File: src/rtl/synth_top.sv
// Tone synthesiser top: clock divider for I2S clocks, phase-accumulator tone, I2S serializer.
// Define SYNTH_SAW_EN to replace the square wave with a full-scale sawtooth.
module synth_top #(
  parameter logic [23:0] TONE_INC = 24'd151183,
  parameter logic [23:0] AMP      = 24'h100000
) (
  input  logic       clk,
  input  logic       rst,
  output logic [7:0] led,
  output logic       mclk,
  output logic       lrck,
  output logic       sck,
  output logic       sdout
);

  logic [10:0] cnt;
  logic [23:0] phase;
  logic [23:0] sample_reg;
  logic [23:0] next_sample;
  logic        frame_end;
  logic        slot_end;
  logic [4:0]  next_slot;
  logic [4:0]  bit_idx;

  // All I2S clocks are plain taps of the free-running frame counter
  assign mclk = cnt[1];
  assign sck  = cnt[4];
  assign lrck = cnt[10];

  always_comb begin
    frame_end = (cnt == 11'd2047);
    slot_end  = (cnt[4:0] == 5'd31);
    next_slot = cnt[9:5] + 5'd1;
    bit_idx   = 5'd24 - next_slot;
  end

  always_comb begin
    next_sample = '0;
`ifdef SYNTH_SAW_EN
    next_sample = {~phase[23], phase[22:0]};
`else
    next_sample = phase[23] ? (~AMP + 24'd1) : AMP;
`endif
  end

  always_ff @(posedge clk) begin
    if (rst) begin
      cnt <= '0;
    end else begin
      cnt <= cnt + 11'd1;
    end
  end

  // New sample is taken from the old phase once per frame, at the counter wrap
  always_ff @(posedge clk) begin
    if (rst) begin
      phase      <= '0;
      sample_reg <= '0;
      led        <= '0;
    end else if (frame_end) begin
      sample_reg <= next_sample;
      phase      <= phase + TONE_INC;
      led        <= next_sample[23:16];
    end
  end

  // Data changes at the end of each SCK period, so the MSB lags LRCK by one slot
  always_ff @(posedge clk) begin
    if (rst) begin
      sdout <= 1'b0;
    end else if (slot_end) begin
      if ((next_slot >= 5'd1) && (next_slot <= 5'd24)) begin
        sdout <= sample_reg[bit_idx];
      end else begin
        sdout <= 1'b0;
      end
    end
  end

endmodule

File: config.mk
export PLATFORM = ihp-sg13g2
export DESIGN_NAME = synth_top
export DESIGN_NICKNAME = d
export VERILOG_FILES = /design/src/rtl/synth_top.sv
export SDC_FILE = /design/constraint.sdc
export NUM_CORES = 1
export LEC_CHECK = 0
export BUFFER_PORTS_ARGS = -buffer_cell sg13g2_buf_2
export CORE_MARGIN = 20
export CORE_UTILIZATION = 47
export CTS_CLUSTER_DIAMETER = 120
export DETAILED_ROUTE_END_ITERATION = 16
export GPL_TIMING_DRIVEN = 0
export PLACE_DENSITY = 0.63
export SLEW_MARGIN = 15
export SYNTH_ARGS = -nofsm -noshare
export SYNTH_HDL_FRONTEND = slang
export SYNTH_SLANG_ARGS = --single-unit
File: constraint.sdc
create_clock -name clk -period 3.69 [get_ports clk]
set_input_delay 0.738 -clock clk [delete_from_list [all_inputs] [get_ports clk]]
set_output_delay 0.738 -clock clk [all_outputs]
set_load 0.01 [all_outputs]
# [Word level (Yosys, flattened, before mapping)]
# Cells that the tools add are included.
[classes] n_addsub=4 order_cmp=3 eq_ne=2 mux=4 reduce_logical=1
[ops] op="adder 24 x 18 -> 24 bit, second input constant" count=1
[ops] op="2-to-1 mux 24 bit" count=1
[ops] op="adder 11 x 1 -> 11 bit, second input constant" count=1
[ops] op="== test 11 bit, second input constant" count=1
[ops] op="< comparator 5 x 6 -> 1 bit, second input constant" count=1
[ops] op="adder 5 x 1 -> 5 bit, second input constant" count=1
[ops] op="binary-select mux 1 bit (select 5 bit)" count=1
[ops] op="== test 5 bit, second input constant" count=1
[ops] op=">= comparator 5 x 1 -> 1 bit, second input constant" count=1
[ops] op="<= comparator 5 bit, second input constant" count=1
[ops] op="subtractor 5 bit, first input constant" count=1
[ops] op="2-to-1 mux 1 bit" count=2
[ops] op="logical AND 1 bit" count=1
[totals] register_bits=68 in_bits=2 out_inout_bits=12

# [Depth between registers and ports, before layout]
[logic_depth] depth_word=5 depth_mapped=7 mapped_depth_nobuf=5

# [Least setup slack after synthesis]
# Ideal clock, no wire load.
[synth_timing] path_type="input port to flip-flop" from="input rst" to="register cnt[1]" arrival_time_ps=1091 t_required_ps=3566 path_slack_ps=2475 stages=3 path_buffers=2 cell_sequence="buf_1 -> buf_1 -> nor2_1"
[synth_rtl] item="start: declaration" line_no="8" source="input logic rst,"
[synth_rtl] item="end signal: assignment" line_no="50" source="cnt <= cnt + 11'd1;"
[synth_rtl] item="end: declaration" line_no="16" source="logic [10:0] cnt;"
# No word-level cell between the ends.

# [Worst setup path after layout]
[layout_timing] from="register phase[0]" to="register phase[20]"
[layout_via] elab_chain_cells=1
[layout_lines] item="start: declaration" line_no="17" source="logic [23:0] phase;"
[layout_lines] item="start signal: assignment" line_no="62" source="phase <= phase + TONE_INC;"
[layout_lines] item="adder 24 x 18 -> 24 bit" line_no="62"
# Every way passes these cells.
# A chain may end at the register's enable or synchronous reset.

==> summary.md <==
| Metric | Value |
|---|---|
| Status | finished, final reports clean |
| WP depth | 7 |
| Buf/Inv on CP | 2 |
| Tap cells | 0 |
| Pwr Total | between 0.7 and 0.8 mW |
| Syn Inst Count | 206 |
| Worst Path Arrival | 1580 ps |
| Max clock buf depth | 2 |
| Final Hold Fails | 0 |
| Worst relative slew slack | 0.867 |
| CP peak stage delay | about 260 ps |
| IO Port Bufs | 9 |
| CTS Root Cell | buf_4 |
| Antenna diodes | 0 |
| Drt drc | 0 |
| Final period utilization | 0.400 |
| Dpl hpwl | 3810 microns |
| Worst setup path startpoint | phase[0] |
| Design Area, Final | just over 4000 sq um |
| Worst-Skew Late Latency | 230 ps |
| RSZ-0062 raised after global routing | false |
| Post-synthesis sequential area ratio | 0.531 |
| Post-Syn Area | 3510 sq um |
| Clock sink count | 38 |
| Metal3 routed WL | between 2000 and 2500 microns |
| CP dominant cell by count | a221oi_1 |
| Max-fanout violation count | 0 |
| Number of synthesized register bits | 38 |
| Worst Tran Pin Value | 333 ps |
| Vias in the first global route | 1441 |
| Cts-stage hold buffer count | 0 |
| FF-to-FF Start | phase[0] |
| Final setup vio count | 0 |
| DR pass1 iterations | 4 |
| Clk_skew | roughly 5.3 ps |
| CP cell instances | or4_1 -> a221oi_1 -> buf_4 -> buf_1 -> a221oi_1 -> a21o_1 -> a21oi_1 |
| CP max FO | 8 |
| H-Tree Depth | 3 |
| # rows | 22 |
| Initial DRC count | 51 |
| Max VDD drop | 1.19 mV |
| Max-cap violation count | 0 |
| Dpl ws | 2020 ps |
| Initial core utilization | 0.491 |
| R2R cell count | 7 |
| Fraction of layout cells with a size suffix above 1 | 0.0806 |
| Hold Path Class | reg -> reg |
| Vias/cell | 5.14 |
| Die width | 126 microns |
| Crit-path slowest cell | or4_1 |
| Post-cts sizing count | 0 |
| Wire per inst | 18.3 microns |
| Crit start category | register |
| Global-route wire length before repair | 8160 microns |
| Via Count | 1402 |
| Reg2reg setup slack | 2220 ps |
| WL Metal4 | 40 microns |
| Final #Nets | 275 |
| Post-synth cell types | 30 |
| Number of routed nets with antenna violations | 0 |
| F_max | between 0.6 and 0.7 GHz |
| Largest net degree at the start of global routing | 9 |
| Final GP Congestion | 0.491 |
| Core area | about 7000 sq um |
| Die Ht | 126 microns |
| Num CTS Buffers | 9 |
| Setup TNS | 0 ps |
| GR Util All Layers | 0.0469 |
| Initial antenna violation count | 0 |
| Core Util, Final | 0.570 |
| Worst path required time | 3790 ps |
| Max layer used | Metal4 |
| Crit-path leading delay family | compound AO/OA/AOI/OAI gates |
| Clk pin slew, worst setup/hold paths | roughly 40 ps |
| Routed WL | 4990 microns |
| R2r endpoint | phase[20] |
| # IOs | 14 |
| Leakage Power | 205 nW |
| Ys flop type | dfrbpq_1 |
| Ys Warns | 1 |
| Layout area overhead | 16.1% |
| Tmin final | approximately 1500 ps |
| Metal2 wire length | 2780 microns |
| Critical setup path kind | reg -> reg |
| DP Area | 3930 sq um |
| Pwr dens | 187 nW/um^2 |
| Die area | between 15000 and 20000 sq um |
| Setup crit end | phase[20] |
| Gr ovfl total | 0 |
| Post-CTS setup buffer count | 0 |
| CTS tree | done |
| Fin. max-slew vios | 0 |
| Setup slack after layout | 2220 ps |
| CP Capture Type | register |
| Synthesized area per cell | 17.0 sq um |
## Yosys cell counts (4+ instances only)
library cell  count  area [sq um]
dfrbpq_1         38          1860
nor2_1           36           261
xnor2_1          15           218
nand2_1          11          79.8
nand3_1          11          99.8
buf_1            10          72.6
o21ai_1          10          90.7
a21oi_1           9          81.6
inv_1             9          49.0
xor2_1            9           131
a21o_1            7          88.9
nor2b_1           4          36.3
nor3_1            4          36.3
nor4_1            4          43.5
or3_1             4          50.8
## power breakdown
part | switching, mW | internal, mW
logic | 0.0115 | 0.00426
registers | 0.00196 | 0.559
clock network | 0.0948 | 0.0909
total | 0.108 | 0.654
## worst min path at each step
stage,startpoint,endpoint,cells past startpoint
6_report,sdout,sdout,2
3_3_place_gp,sdout,sdout,2
3_5_place_dp,sdout,sdout,2
5_1_grt,sdout,sdout,2
4_1_cts,sdout,sdout,2
2_1_floorplan,phase[23],led[6],2
## state kept, by name, summed over array words and instances (netlist names)
register	cells
phase	24
led	2
sdout	1
cnt	11
## cell families (layout without fill, tap and decap cells)
kind of cell / Yosys count / count (layout) / share of synthesized area
buffers and inverters: 23 / 50 / 0.0481
and+or+nand+nor: 87 / 87 / 0.216
muxes: 3 / 3 / 0.0155
xor gates and xnor gates: 24 / 24 / 0.0993
DFF: 38 / 38 / 0.531
other: 2 / 42 / 0.00414
AOI/OAI and AO/OA: 29 / 29 / 0.0859
## cell type report
cell class                 count  area [sq um]
fill                         401          3070
sequential                    38          1860
multi-input combinational    143          1460
tie                           42           305
timing repair buffer          16           132
clock buffer                   9           131
buffer                        14           120
inverter                       9          49.0
clock inverter                 2          10.9
## worst register-to-register path, delay by kind of cell (launching register included)
| kind | cells | stage delay, ps |
|---|---|---|
| AOI/OAI and AO/OA | 4 | 570 |
| buffers and inverters | 2 | 290 |
| DFF | 1 | 230 |
| and+or+nand+nor | 1 | 260 |
## routing by layer
layer	track usage	vias up
Metal3	0.0721	8
Metal5	0	-
Metal1	-	811
Metal2	0.122	583
Metal4	0	0
## per-stage QoR
| step | instances | hold slack, ps |
|---|---|---|
| floorplan | 246 | 282 |
| global placement | 255 | 293 |
| detailed placement | 262 | 295 |
| CTS | 273 | 307 |
| global route | 273 | 325 |
| finish | 273 | 303 |
## cell usage in the layout, fill, tap and decap left out, types with 3 or more instances in the layout
cell and n:
nor2_1 36, mux2_1 3, nand4_1 3, or3_1 4, nor3_1 4, inv_1 11, dfrbpq_1 38, a21oi_1 9
nand2_1 11, buf_1 17, tiehi 38, nand3_1 11, nor4_1 4, nor2b_1 4, a21o_1 7, buf_4 11
tielo 4, buf_2 11, xnor2_1 15, xor2_1 9, o21ai_1 10
(Power assumes the default switching activity.)
